<file path="src/rtl/stopwatch_pkg.sv">
// Shared types and BCD limits for the stopwatch timekeeper.
package stopwatch_pkg;

    typedef enum logic [1:0] {
        ST_IDLE  = 2'd0,
        ST_RUN   = 2'd1,
        ST_PAUSE = 2'd2
    } sw_state_t;

    localparam int CS_MAX  = 99;
    localparam int SEC_MAX = 59;
    localparam int MIN_MAX = 59;

    // Packs a decimal limit (0..99) into two BCD digits {tens, units}.
    function automatic logic [7:0] to_bcd2(input int value);
        return {4'(value / 10), 4'(value % 10)};
    endfunction

endpackage

</file>
<file path="src/rtl/bcd2_counter.sv">
// Two-digit BCD counter that wraps MAX->00 and flags the wrap on carry.
module bcd2_counter
    import stopwatch_pkg::*;
#(
    parameter int MAX = 99
) (
    input  logic       clk,
    input  logic       rst_n,
    input  logic       en,
    input  logic       clr,
    output logic [7:0] count,
    output logic       carry
);

    localparam logic [7:0] MAX_BCD = to_bcd2(MAX);

    logic [7:0] r_cnt;
    logic       w_at_max;

    assign w_at_max = (r_cnt == MAX_BCD);
    assign carry    = en && w_at_max;
    assign count    = r_cnt;

    always_ff @(posedge clk or negedge rst_n) begin
        if (!rst_n) begin
            r_cnt <= 8'h00;
        end else if (clr) begin
            r_cnt <= 8'h00;
        end else if (en) begin
            if (w_at_max) begin
                r_cnt <= 8'h00;
            end else if (r_cnt[3:0] == 4'd9) begin
                r_cnt <= {r_cnt[7:4] + 4'd1, 4'd0};
            end else begin
                r_cnt <= {r_cnt[7:4], r_cnt[3:0] + 4'd1};
            end
        end
    end

endmodule

</file>
<file path="src/rtl/stopwatch_core.sv">
// BCD stopwatch: run/pause/clear FSM, 100 Hz prescaler and cs/s/min chain.
// Optional display freeze (lap hold) is built when STOPWATCH_LAP_EN is defined.
//
// state    | meaning
// ST_IDLE  | stopped, prescaler held at zero
// ST_RUN   | prescaler advancing, counts increment on each tick
// ST_PAUSE | counts and prescaler frozen, resume continues mid-tick
module stopwatch_core
    import stopwatch_pkg::*;
#(
    parameter int TICK_DIV = 500000
) (
    input  logic       clk,
    input  logic       rst_n,
    input  logic       start_stop,
    input  logic       clear,
    input  logic       lap,
    output logic [7:0] out_ms,
    output logic [7:0] out_s,
    output logic [7:0] out_min,
    output logic       running,
    output logic       ovf
);

    localparam int PRE_W = (TICK_DIV > 2) ? $clog2(TICK_DIV) : 1;
    localparam logic [PRE_W-1:0] PRE_LAST = PRE_W'(TICK_DIV - 1);

    sw_state_t        r_state;
    sw_state_t        w_state_nxt;
    logic [PRE_W-1:0] r_pre;
    logic             r_ovf;
    logic             w_tick;
    logic             w_cs_carry;
    logic             w_sec_carry;
    logic             w_min_carry;
    logic [7:0]       w_cs;
    logic [7:0]       w_sec;
    logic [7:0]       w_min;

    always_ff @(posedge clk or negedge rst_n) begin
        if (!rst_n) begin
            r_state <= ST_IDLE;
        end else begin
            r_state <= w_state_nxt;
        end
    end

    always_comb begin
        w_state_nxt = r_state;
        if (clear) begin
            w_state_nxt = ST_IDLE;
        end else if (start_stop) begin
            case (r_state)
                ST_IDLE:  w_state_nxt = ST_RUN;
                ST_RUN:   w_state_nxt = ST_PAUSE;
                ST_PAUSE: w_state_nxt = ST_RUN;
                default:  w_state_nxt = ST_IDLE;
            endcase
        end
    end

    assign w_tick = (r_state == ST_RUN) && (r_pre == PRE_LAST);

    always_ff @(posedge clk or negedge rst_n) begin
        if (!rst_n) begin
            r_pre <= '0;
        end else if (clear || r_state == ST_IDLE) begin
            r_pre <= '0;
        end else if (r_state == ST_RUN) begin
            r_pre <= w_tick ? '0 : r_pre + 1'b1;
        end
    end

    bcd2_counter #(.MAX(CS_MAX)) u_cs (
        .clk   (clk),
        .rst_n (rst_n),
        .en    (w_tick),
        .clr   (clear),
        .count (w_cs),
        .carry (w_cs_carry)
    );

    bcd2_counter #(.MAX(SEC_MAX)) u_sec (
        .clk   (clk),
        .rst_n (rst_n),
        .en    (w_cs_carry),
        .clr   (clear),
        .count (w_sec),
        .carry (w_sec_carry)
    );

    bcd2_counter #(.MAX(MIN_MAX)) u_min (
        .clk   (clk),
        .rst_n (rst_n),
        .en    (w_sec_carry),
        .clr   (clear),
        .count (w_min),
        .carry (w_min_carry)
    );

    always_ff @(posedge clk or negedge rst_n) begin
        if (!rst_n) begin
            r_ovf <= 1'b0;
        end else if (clear) begin
            r_ovf <= 1'b0;
        end else if (w_min_carry) begin
            r_ovf <= 1'b1;
        end
    end

    assign running = (r_state == ST_RUN);
    assign ovf     = r_ovf;

`ifdef STOPWATCH_LAP_EN
    logic        r_frozen;
    logic [23:0] r_hold;

    // Capture takes the count as it stands before this edge's increment.
    always_ff @(posedge clk or negedge rst_n) begin
        if (!rst_n) begin
            r_frozen <= 1'b0;
            r_hold   <= 24'h000000;
        end else if (clear) begin
            r_frozen <= 1'b0;
        end else if (lap) begin
            if (r_frozen) begin
                r_frozen <= 1'b0;
            end else if (r_state == ST_RUN) begin
                r_frozen <= 1'b1;
                r_hold   <= {w_min, w_sec, w_cs};
            end
        end
    end

    assign out_min = r_frozen ? r_hold[23:16] : w_min;
    assign out_s   = r_frozen ? r_hold[15:8]  : w_sec;
    assign out_ms  = r_frozen ? r_hold[7:0]   : w_cs;
`else
    logic w_unused_lap;
    assign w_unused_lap = lap;

    assign out_min = w_min;
    assign out_s   = w_sec;
    assign out_ms  = w_cs;
`endif

endmodule
</file>
<file path="config.mk">
export PLATFORM = ihp-sg13g2
export DESIGN_NAME = stopwatch_core
export DESIGN_NICKNAME = d
export VERILOG_FILES = /design/src/rtl/stopwatch_pkg.sv /design/src/rtl/bcd2_counter.sv /design/src/rtl/stopwatch_core.sv
export SDC_FILE = /design/constraint.sdc
export NUM_CORES = 1
export LEC_CHECK = 0
export BUFFER_PORTS_ARGS = -buffer_cell sg13g2_buf_2
export CAP_MARGIN = 20
export CORE_UTILIZATION = 30
export CTS_BUF_LIST = sg13g2_buf_4 sg13g2_buf_8
export DETAILED_ROUTE_END_ITERATION = 7
export PLACE_DENSITY = 0.54
export SKIP_CTS_REPAIR_TIMING = 1
export SLEW_MARGIN = 10
export SYNTH_ARGS = -nofsm -noshare
export SYNTH_HDL_FRONTEND = slang
export SYNTH_SLANG_ARGS = --single-unit
</file>
<file path="constraint.sdc">
create_clock -name clk -period 3.1 [get_ports clk]
set_input_delay 0 -clock clk [delete_from_list [all_inputs] [get_ports clk]]
set_output_delay 0 -clock clk [all_outputs]
set_load 0.03 [all_outputs]
</file>
==> After elaboration in Yosys (flattened, before gate mapping) <==
Index checks and enable logic that the tools add are counted.
{ "totals": {"register_bits": 46, "in_bits": 5, "out_inout_bits": 26, "wordCells": 64} }
{ "op_classes": {"addsub": 7, "eq_ne": 9, "mux": 20, "n_reduce_logical": 19} }
{ "ops": {"columns": ["operator", "count"], "rows": [
  ["two-way mux 8 bit", 12],
  ["two-way mux 19 bit", 3],
  ["adder 4 x 1 -> 4 bit (second input constant)", 6],
  ["adder 19 x 1 -> 19 bit (second input constant)", 1],
  ["== test 19 bit (second input constant)", 1],
  ["== test 8 x 7 -> 1 bit (second input constant)", 2],
  ["== test 4 bit (second input constant)", 3],
  ["nonzero test 2 bit", 6],
  ["nonzero test 3 bit", 3],
  ["== test 8 bit (second input constant)", 1],
  ["AND reduction 2 bit", 3],
  ["logical AND 1 bit", 4],
  ["two-way mux 2 bit", 2],
  ["case mux 2 bit (2 select lines)", 1],
  ["== test 2 x 1 -> 1 bit (second input constant)", 1],
  ["== test 2 bit (second input constant)", 1],
  ["zero test 2 bit", 1],
  ["two-way mux 1 bit", 2],
  ["OR reduction 2 bit", 1],
  ["logical OR 1 bit", 1]
]} }

==> Depth between registers and ports, before layout <==
Gate-level depths: netlist of the first run.
{ "depth": {"ltp_word": 7, "depth_mapped": 8, "mapped_depth_nobuf": 5} }

==> Hierarchy <==
Synthesis of the first run repeated with hierarchy kept, for this count alone.
{ "unflattened": {"hier_cells": 279, "area_unflattened_um2": 4550.4} }
{ "modules_own_cells": {"columns": ["module", "instances", "cells_per_inst", "area_per_inst_um2", "seq_area_each_um2"], "rows": [
  ["stopwatch_core", 1, 137, 2195.3, 1077.8],
  ["bcd2_counter at u_min ...", 2, 46, 774.7, 391.9],
  ["bcd2_counter at u_cs", 1, 50, 805.6, 391.9]
]} }

==> Worst setup path after synthesis of the first run <==
No wires, ideal clock.
{ "synth_path": {"kind": "register to register", "from": "reg u_cs.r_cnt[7], in the netlist u_cs.count[7]", "to": "reg u_min.r_cnt[0], in the netlist u_min.count[0]", "setup_ps": 122, "arrival_time_ps": 1242, "required_time_ps": 2978, "path_slack_ps": 1737, "path_stages_with_launch": 6, "path_buffers": 0, "period_less_slack_ps": 1363, "cell_sequence": "dfrbpq_1 -> nand2b_1 -> nor3_2 -> nand2_1 -> nor4_1 -> mux2_1"} }
{ "synth_between": {"elab_chain_len": 4} }
{ "synth_rtl": {"columns": ["element", "line_no", "text"], "rows": [
  ["start, declared", "bcd2_counter.sv:17", "logic [7:0] r_cnt;"],
  ["start signal, assigned", "bcd2_counter.sv:33", "r_cnt <= {r_cnt[7:4] + 4'd1, 4'd0};"],
  ["start signal, assigned", "bcd2_counter.sv:35", "r_cnt <= {r_cnt[7:4], r_cnt[3:0] + 4'd1};"],
  ["== test 8 bit", "bcd2_counter.sv:20", "assign w_at_max = (r_cnt == MAX_BCD);"],
  ["logical AND 1 bit (2 in series)", "bcd2_counter.sv:21", "assign carry = en && w_at_max;"],
  ["nonzero test 2 bit (no source line)", null, null],
  ["end signal, assigned", "bcd2_counter.sv:33", null],
  ["end signal, assigned", "bcd2_counter.sv:35", null],
  ["end, declared", "bcd2_counter.sv:17", null]
]} }
Every way passes these cells.
A chain may end at the register's enable or synchronous reset.

==> Worst setup path after layout of the first run <==
{ "layout_path": {"from": "reg r_pre[0]", "to": "reg u_sec.r_cnt[0], in the netlist u_sec.count[0]"} }
{ "layout_between": {"elab_chain_len": 4} }
{ "layout_rtl": {"columns": ["element", "line_no", "text"], "rows": [
  ["start, declared", "stopwatch_core.sv:30", "logic [PRE_W-1:0] r_pre;"],
  ["start signal, assigned", "stopwatch_core.sv:70", "r_pre <= w_tick ? '0 : r_pre + 1'b1;"],
  ["== test 19 bit", "stopwatch_core.sv:62", "assign w_tick = (r_state == ST_RUN) && (r_pre == PRE_LAST);"],
  ["logical AND 1 bit", "stopwatch_core.sv:62", null],
  ["logical AND 1 bit", "bcd2_counter.sv:21", null],
  ["nonzero test 2 bit (no source line)", null, null],
  ["end signal, assigned", "bcd2_counter.sv:33", null],
  ["end signal, assigned", "bcd2_counter.sv:35", null],
  ["end, declared", "bcd2_counter.sv:17", null]
]} }
Every way passes these cells.

==> flow_summary.ini, run 1 <==
[run_status]
run_status = complete, no violations

[routing]
drt_pre_antenna_iters = 5
via_per_inst = 6.42
drc = 0
ant_nets = 0
wl_metal2_um = 5070
wl_metal3_um = 4550
drt_iter0_drc = 92
wl_um = 9800
vias = 2529
wl_per_cell_um = 24.9
metal4WireLength_um = 177

[place]
place.port_buffers = 29
gp_congestion = 0.470
dpl.hpwl_um = 7330

[worst_hold_path]
min_path_type = in2reg
min_path_cells = 3
hp-start = clear
min_to = r_pre[14]

[global_route]
grt_overflow = 0
grt_max_degree = 9
grt_pass1_wl_um = 15800
antenna_found_initial = 0
grt_pass1_vias = 2534
grt_usage = 0.0488

[clock_network]
clk_latency_ps = 230
clk_path_buf_depth = 2
cts.sinks = 46
cts_tree = done
htreeDepth = 3
clock-root-buffer = buf_4
cts.reportedPaths.clkPinSlew_ps = 50
cts_buffers = 9

[finish]
nFillCells = 1121
drive_above_1_share = 0.119
multi_input_area_um2 = 2660
seqCellArea_um2 = 2250
syn2layout_area_growth_pct = 8.26
nNetsFinal = 399
final_util = 0.335
antenna_cells = 0

[setup_path]
crit_type = reg2reg
reg2regPathDepth = 6
startpoint_type = flip-flop
cp.arrival_ps = 2030
cp-end-kind = flip-flop
critPathRequiredTime_ps = 3220
cp_max_fo = 8
crit-reg2reg-launch = r_pre[0]
rrSetupSlack_ps = 1190
r2r-end = u_sec.count[0]

[timing]
relSlewSlack = 0.804
fin_tns_setup_ps = 0
skew_ps = 7.92
finalMaxSlewViolations = 0
max_freq_ghz = 0.524
fin_crit_sh = 0.616
worst_pin_slew_ps = 491
drv_fanout = 0
rsz0062_at_grt = no
finalHoldViolations = 0
period_minus_slack_ps = 1910
setup_viol = 0

[floorplan]
dieWidth_um = 167
coreArea_um2 = 16800
die_height_um = 167
row_count = 34
io_pins = 31
nWellTaps = 0
die_area_um2 = 27800
initial_core_util = 0.309

[yosys]
synth_fp_nets = 351
ys_ff_latch = 46
syn_inst = 346
ys_warn_count = 1
postSynthAreaPerCell_um2 = 15.0
synth_area_um2 = 5210
ys_seq_area_frac = 0.433
ys_types = 33

[flow_run]
cap_violations = 0

[power_and_ir_drop]
p_leak_nw = 716
power.density_nw_per_um2 = 195
max-vdd-ir-drop_v = 0.00153
==> synth_stat cells <==
library cell  number  share of area
mux2_2             2         0.0077
and2_1             6          0.010
a22oi_1           11          0.023
or3_1              1         0.0024
nand3_1           19          0.033
buf_4              1         0.0028
buf_8              3          0.014
buf_1             12          0.017
or2_1              5         0.0087
nor2b_1           21          0.037
or4_1              2         0.0056
and3_1             1         0.0024
nor3_1            15          0.026
xor2_1             1         0.0028
nor3_2             4          0.013
a21o_1             1         0.0024
dfrbpq_1          46           0.43
and4_2             1         0.0031
nor4_1            10          0.021
nor4_2             2         0.0084
nand2b_1           8          0.014
nand4_1           23          0.048
xnor2_1            4          0.011
o21ai_1           14          0.024
nand2_1           23          0.032
nor2_1            50          0.070
a21oi_1           15          0.026
inv_1             19          0.020
a221oi_1           1         0.0028
nand3b_1           2         0.0049
and4_1             3         0.0084
mux2_1            18          0.063
buf_2              2         0.0035
==> flip-flops by register name, indices dropped and copies added (netlist names) <==
signal,flops
ovf,1
u_sec.count,8
u_cs.count,8
r_pre,19
r_state,2
u_min.count,8
==> how the worst max path moves through the flow <==
stage / to / cells after the start / start
after floorplan: u_min.count[0] / 5 / u_cs.count[7]
after detailed placement: u_sec.count[0] / 6 / r_pre[2]
after CTS: u_sec.count[0] / 6 / r_pre[2]
after global routing: u_sec.count[0] / 6 / r_pre[0]
after global placement: u_sec.count[0] / 6 / r_pre[2]
final: u_sec.count[0] / 6 / r_pre[0]
==> per-layer routing <==
layer / vias to the layer above / part of all wire / global-route usage
Metal5: - / 0 / 0
Metal4: 0 / 0.018 / 0.00114
Metal3: 37 / 0.46 / 0.0782
Metal2: 1132 / 0.52 / 0.121
Metal1: 1360 / - / -
==> area by class of cell <==
cell class                      instances  area share
Clock buffer                            9      0.0232
Clock inverter                          2     0.00193
Inverter                               19      0.0184
Multi-Input combinational cell        263       0.472
Sequential cell                        46       0.400
Timing Repair Buffer                   55      0.0850
==> worst max-delay path, cell delays in order, from the launching register on <==
cell and delay [ps]:
dfrbpq_1 230, nand3_1 290, nor2b_1 290, nand4_1 360, buf_1 270, nor4_2 160
mux2_1 190
==> through the flow <==
| step | hold slack, ps | worst slack, ps | cells | area (µm²) | total power [mW] |
|---|---|---|---|---|---|
| global route | 275 | 1050 | 394 | 5640 | 1.13 |
| CTS | -81.1 | 1210 | 391 | 5590 | 1.10 |
| finish | 288 | 1190 | 394 | 5640 | 1.10 |
| global placement | 176 | 1260 | 380 | 5450 | 0.859 |
| detailed placement | 177 | 1230 | 380 | 5450 | 0.860 |
| floorplan | 97.0 | 1740 | 346 | 5210 | 0.843 |
==> kinds of logic (layout without fill, tap and decap cells) <==
kind of cell | Yosys count | in the layout | share of synthesized area
flip-flops | 46 | 46 | 0.433
AND/OR/NAND/NOR | 196 | 196 | 0.348
buffers and inverters | 37 | 85 | 0.0565
XOR/XNOR | 5 | 5 | 0.0139
multiplexers | 20 | 20 | 0.0704
AO/OA/AOI/OAI | 42 | 42 | 0.0787
==> placed cells by master, fill, tap and decap left out, drive strengths merged <==
cell type	Yosys	final
nand3b	2	2
a21oi	15	15
a221oi	1	1
mux2	20	20
a21o	1	1
dfrbpq	46	46
and3	1	1
nor2	50	50
dlygate4sd3	0	3
xnor2	4	4
o21ai	14	14
and2	6	6
nor3	19	19
and4	4	4
xor2	1	1
a22oi	11	11
or3	1	1
buf	18	61
nor2b	21	21
nor4	12	12
or4	2	2
nand2b	8	8
nand2	23	23
inv	19	21
nand4	23	23
nand3	19	19
or2	5	5
==> report_power, final <==
group          switching (mW)  total, mW  internal [mW]
clock                   0.137      0.246          0.109
combinational          0.0302     0.0444         0.0142
sequential            0.00303      0.806          0.803
total                   0.170       1.10          0.926
(Power assumes the default switching activity.)
==> inputs of run 2 (changes only) <==
Settings changed: ABC_AREA set to 1, PLACE_DENSITY 0.54 to 0.57.
Clock period 3.1 ns to 1.6 ns, I/O delays scaled along.
==> run 2 against run 1 <==
  * Register-to-register slack got worse by 1100 ps
  * Fmax increased by 25%
  * First-iteration DRC count increased by 25%
  * Utilization increased by 2.8 points
  * Routed wire length decreased by 22%
  * Synthesized cell count decreased by 17%
  * Hold slack got worse by 200 ps
  * Die area decreased by 14%
  * Clock power increased by 84%
  * Sequential share of layout area increased by 4.9 points
==> flow_summary.ini, run 2 <==
[timing]
rsz0062_at_grt = yes
relSlewSlack = 0.883
max_freq_ghz = 0.654
worst_pin_slew_ps = 294
fin_tns_setup_ps = 0
finalHoldViolations = 0
setup_viol = 0
period_minus_slack_ps = 1530
fin_crit_sh = 0.955
drv_fanout = 0
skew_ps = 5.57
finalMaxSlewViolations = 0

[setup_path]
critPathRequiredTime_ps = 1700
cp_max_fo = 6
rrSetupSlack_ps = 70
crit_type = reg2reg
cp.arrival_ps = 1630
cp-end-kind = flip-flop
startpoint_type = flip-flop

[floorplan]
initial_core_util = 0.307
die_height_um = 155
row_count = 31
dieWidth_um = 155
coreArea_um2 = 13900
io_pins = 31
nWellTaps = 0
die_area_um2 = 23900

[global_route]
grt_pass1_vias = 2041
antenna_found_initial = 0
grt_usage = 0.0439
grt_overflow = 0
grt_pass1_wl_um = 12100
grt_max_degree = 9

[yosys]
synth_area_leaders = dfrbpq_1, nand2_1, inv_1
ys_ff_latch = 46
syn_inst = 288
ys_warn_count = 1
yosys.cell_count.top_type = inv_1
ys_seq_area_frac = 0.526
ys_top_cells_by_count = inv_1, dfrbpq_1, nand2_1
ys_types = 25
synth_fp_nets = 293
yosys.area.top_type_share = 0.526
postSynthAreaPerCell_um2 = 14.9
yosys.area.top_type = dfrbpq_1
synth_ff_type = dfrbpq_1
synth_area_um2 = 4290

[routing]
ant_nets = 0
wl_per_cell_um = 20.8
drc = 0
wl_metal3_um = 3480
drt_iter0_drc = 115
metal4WireLength_um = 66
wl_um = 7600
vias = 2086
drt_pre_antenna_iters = 4
via_per_inst = 5.70
wl_metal2_um = 4050

[finish]
antenna_cells = 0
layout_common_cells = inv_1, buf_1, nand2_1, dfrbpq_1, buf_2
syn2layout_area_growth_pct = 18.1
drive_above_1_share = 0.208
largest_reg_flops = 19
nNetsFinal = 371
final_util = 0.363
top_register = r_pre
final_common_cell = inv_1

[clock_network]
clock-root-buffer = buf_4
cts.reportedPaths.clkPinSlew_ps = 50
cts_buffers = 9
cts.sinks = 46
htreeDepth = 3
clk_latency_ps = 230
clk_path_buf_depth = 2
cts_tree = done

[power_and_ir_drop]
p_clk_frac = 0.188
comb_power_share = 0.106
max-vdd-ir-drop_v = 0.00543
switching_share = 0.192
finalPower_mw = 2.41
p_seq_frac = 0.706
switchingPower_uw = 462
p_int_mw = 1.95
power.density_nw_per_um2 = 476
p_leak_nw = 569

[worst_hold_path]
min_path_type = in2reg

[run_status]
run_status = complete, no violations

[place]
gp_congestion = 0.455
dpl.hpwl_um = 5630
place.port_buffers = 29

[flow_run]
cap_violations = 0
## run 2: changes by cell type after synthesis, sizes merged, moves of 7 or more
cell | previous run | this run
nor4 | 12 | 5
nor2 | 50 | 26
nand3 | 19 | 27
o21ai | 14 | 22
nand2 | 23 | 45
buf | 18 | 4
nand2b | 8 | 0
nor2b | 21 | 1
inv | 19 | 52
nand4 | 23 | 8
a22oi | 11 | 4
mux2 | 20 | 0
## run 2: final timing paths
path	start	cells after the start	end
hold reg to reg	ovf	2	ovf
setup / recovery	r_pre[12]	11	u_min.count[3]
setup reg to reg	r_pre[12]	11	u_min.count[3]
max in group asynchronous	rst_n	4	u_cs.count[5]
hold / removal	clear	4	r_pre[17]
min in group asynchronous	rst_n	2	u_min.count[7]
## run 2: cells by family (layout without fill, tap and decap cells)
kind of cell,after synthesis,in the layout,synth area share
buffers and inverters,56,134,0.0749
AO/OA/AOI/OAI,45,45,0.0969
flip-flops,46,46,0.526
XOR/XNOR,7,7,0.0237
AND/OR/NAND/NOR,134,134,0.279
## run 2: cell type report
| type | count | area (µm²) |
|---|---|---|
| clock buffers | 9 | 131 |
| clock inverters | 2 | 10.9 |
| fillers | 934 | 8890 |
| inverters | 52 | 314 |
| multi-input cells | 186 | 1740 |
| flip-flops and latches | 46 | 2270 |
| repair buffers | 71 | 595 |
## run 2: worst max-delay path: stages, from the launching register on
cell and delay (ps):
dfrbpq_2 210, inv_4 30, nand4_1 140, nor4_2 220, nand2_2 100, nand2_2 40
nand2_2 60, nor2_2 100, nand2_2 130, nor3_2 170, a21oi_1 100, nor3_1 100
## run 2: power groups by stage
stage	combinational (mW)	sequential, mW	clock [mW]
after floorplan	0.0870	1.77	0
after global placement	0.247	1.72	0
after detailed placement	0.249	1.72	0
after CTS	0.249	1.70	0.472
after global routing	0.282	1.71	0.514
final	0.255	1.70	0.453
## run 2: metal layers
layer / vias up / global-route usage / part of all wire
Metal1: 1142 / - / -
Metal2: 926 / 0.103 / 0.53
Metal3: 18 / 0.0754 / 0.46
Metal4: 0 / 0 / 0.0087
Metal5: - / 0 / 0
## run 2: stage by stage
step                hold WS [ps]  setup WS (ps)  instance area [µm²]  std cells
global route                 107          -47.7                 5060        366
detailed placement           183           34.5                 4680        336
finish                      89.5           71.4                 5060        366
global placement             176           90.3                 4680        336
floorplan                   81.1           64.6                 4290        288
CTS                        -68.2           20.3                 4830        347
==> inputs of run 3 (changes only) <==
Settings changed: CORE_UTILIZATION 30 to 40, PLACE_DENSITY 0.57 to 0.7.
Clock period 1.6 ns to 1.2 ns, I/O delays scaled along.
==> run 3 against run 2 <==
  * The flow now finishes with violations (negative setup slack)
  * Final area grew 13%
  * Count of clock-buffer cells in the layout did not move
  * Critical path depth increased by 1
  * Non-clock buffer count grew 62
  * Critical endpoint is now u_min.count[5]
==> flow_summary.ini, run 3 (synthesis gave the netlist of run 2 again) <==
[power_and_ir_drop]
finalPower_mw = 3.32
p_clk_frac = 0.197
p_int_mw = 2.65
max-vdd-ir-drop_v = 0.0104
p_seq_frac = 0.677
power.density_nw_per_um2 = 582
p_leak_nw = 328
switchingPower_uw = 673
comb_power_share = 0.126
switching_share = 0.203

[setup_path]
reg2regPathDepth = 12
r2r-end = u_min.count[5]
endpoint = u_min.count[5]
startpoint_type = flip-flop
crit-reg2reg-launch = r_pre[11]
cp-startpoint = r_pre[11]
rrSetupSlack_ps = -260
cp.arrival_ps = 1580
cp_max_fo = 5
crit_type = reg2reg
critPathRequiredTime_ps = 1310
cp-end-kind = flip-flop

[timing]
setup_viol = 25
skew_ps = 5.96
finalHoldViolations = 0
setup_slack_ps = -263
worst_pin_slew_ps = 267
fin_tns_setup_ps = -4740
drv_fanout = 0
rsz0062_at_grt = yes
finalMaxSlewViolations = 0
relSlewSlack = 0.893
fin_crit_sh = 1.22
period_minus_slack_ps = 1460
max_freq_ghz = 0.683

[flow_run]
cap_violations = 0

[finish]
final_cells = 433
final_util = 0.541
syn2layout_area_growth_pct = 33.1
nNetsFinal = 433
top_register = r_pre
drive_above_1_share = 0.236
antenna_cells = 0
final_common_cell = buf_1
largest_reg_flops = 19
layout_common_cells = buf_1, inv_1, dfrbpq_1, buf_2, nand2_1

[clock_network]
cts_buffers = 9
clk_path_buf_depth = 2
clk_latency_ps = 240
cts.sinks = 46
htreeDepth = 3
clock-root-buffer = buf_4
cts_tree = done
cts.reportedPaths.clkPinSlew_ps = 50

[floorplan]
initial_core_util = 0.407
dieWidth_um = 139
die_area_um2 = 19200
die_height_um = 139
row_count = 27
io_pins = 31
nWellTaps = 0
coreArea_um2 = 10500

[run_status]
run_status = finished with violations
violations = negative setup slack

[worst_hold_path]
min_path_type = in2reg

[routing]
drt_pre_antenna_iters = 4
drt_iter0_drc = 126
vias = 2330
ant_nets = 0
via_per_inst = 5.38
wl_per_cell_um = 18.9
drc = 0
wl_um = 8200

[global_route]
antenna_found_initial = 0
grt_usage = 0.0576
grt_pass1_wl_um = 12600
grt_overflow = 0
grt_pass1_vias = 2251
grt_max_degree = 9

[place]
dpl.hpwl_um = 6030
gp_congestion = 0.458
placed_cells = 399
place.port_buffers = 29
run 3: changes by cell type in the layout (fill, tap and decap cells not counted), sizes merged:
cell,previous run,this run
inv,54,59
buf,77,139
run 3: stage by stage:
| stage | area [µm²] | hold WS, ps | setup slack [ps] |
|---|---|---|---|
| 4_1_cts | 5350 | -92.0 | -277 |
| 5_1_grt | 5700 | 95.5 | -421 |
| 3_3_place_gp | 5190 | 168 | -195 |
| 2_1_floorplan | 4310 | 81.1 | -270 |
| 6_report | 5700 | 93.8 | -263 |
| 3_5_place_dp | 5190 | 170 | -252 |
run 3: power groups by stage:
| stage | Combinational [mW] | Sequential [mW] | Clock [mW] |
|---|---|---|---|
| finish | 0.418 | 2.25 | 0.654 |
| floorplan | 0.117 | 2.37 | 0 |
| detailed placement | 0.388 | 2.28 | 0 |
| global route | 0.456 | 2.25 | 0.737 |
| global placement | 0.382 | 2.27 | 0 |
| CTS | 0.389 | 2.25 | 0.675 |
run 3: layer usage:
layer,track usage,vias to the layer above,wire [µm]
Metal2,0.141,1002,4420
Metal4,0.000486,0,240
Metal5,0,-,0
Metal3,0.0942,54,3540
Metal1,-,1274,-
run 3: final cells by class:
cell class	instances	area, µm²
fillers	608	4830
multi-input cells	186	1800
repair buffers	133	1150
inverters	52	325
clock inverters	7	38.1
clock buffers	9	131
flip-flops and latches	46	2260
run 3: how the worst min path moves through the flow:
stage	to	slack [ps]	start	cells past startpoint
detailed placement	r_state[1]	170	start_stop	2
CTS	r_state[1]	-90	start_stop	2
global route	u_min.count[7]	100	clear	3
finish	ovf	90	clear	3
global placement	r_state[1]	170	start_stop	2
floorplan	r_state[1]	80	start_stop	1
run 3: worst max-delay path: stages, from the launching register on:
cell	delay [ps]
dfrbpq_1	190
inv_2	30
nand4_1	160
nor4_2	210
nand2_2	90
nand2_2	50
nand2_2	60
nor2_2	90
nand2_2	110
buf_4	110
nor3_2	110
nor2_1	70
a21oi_2	60
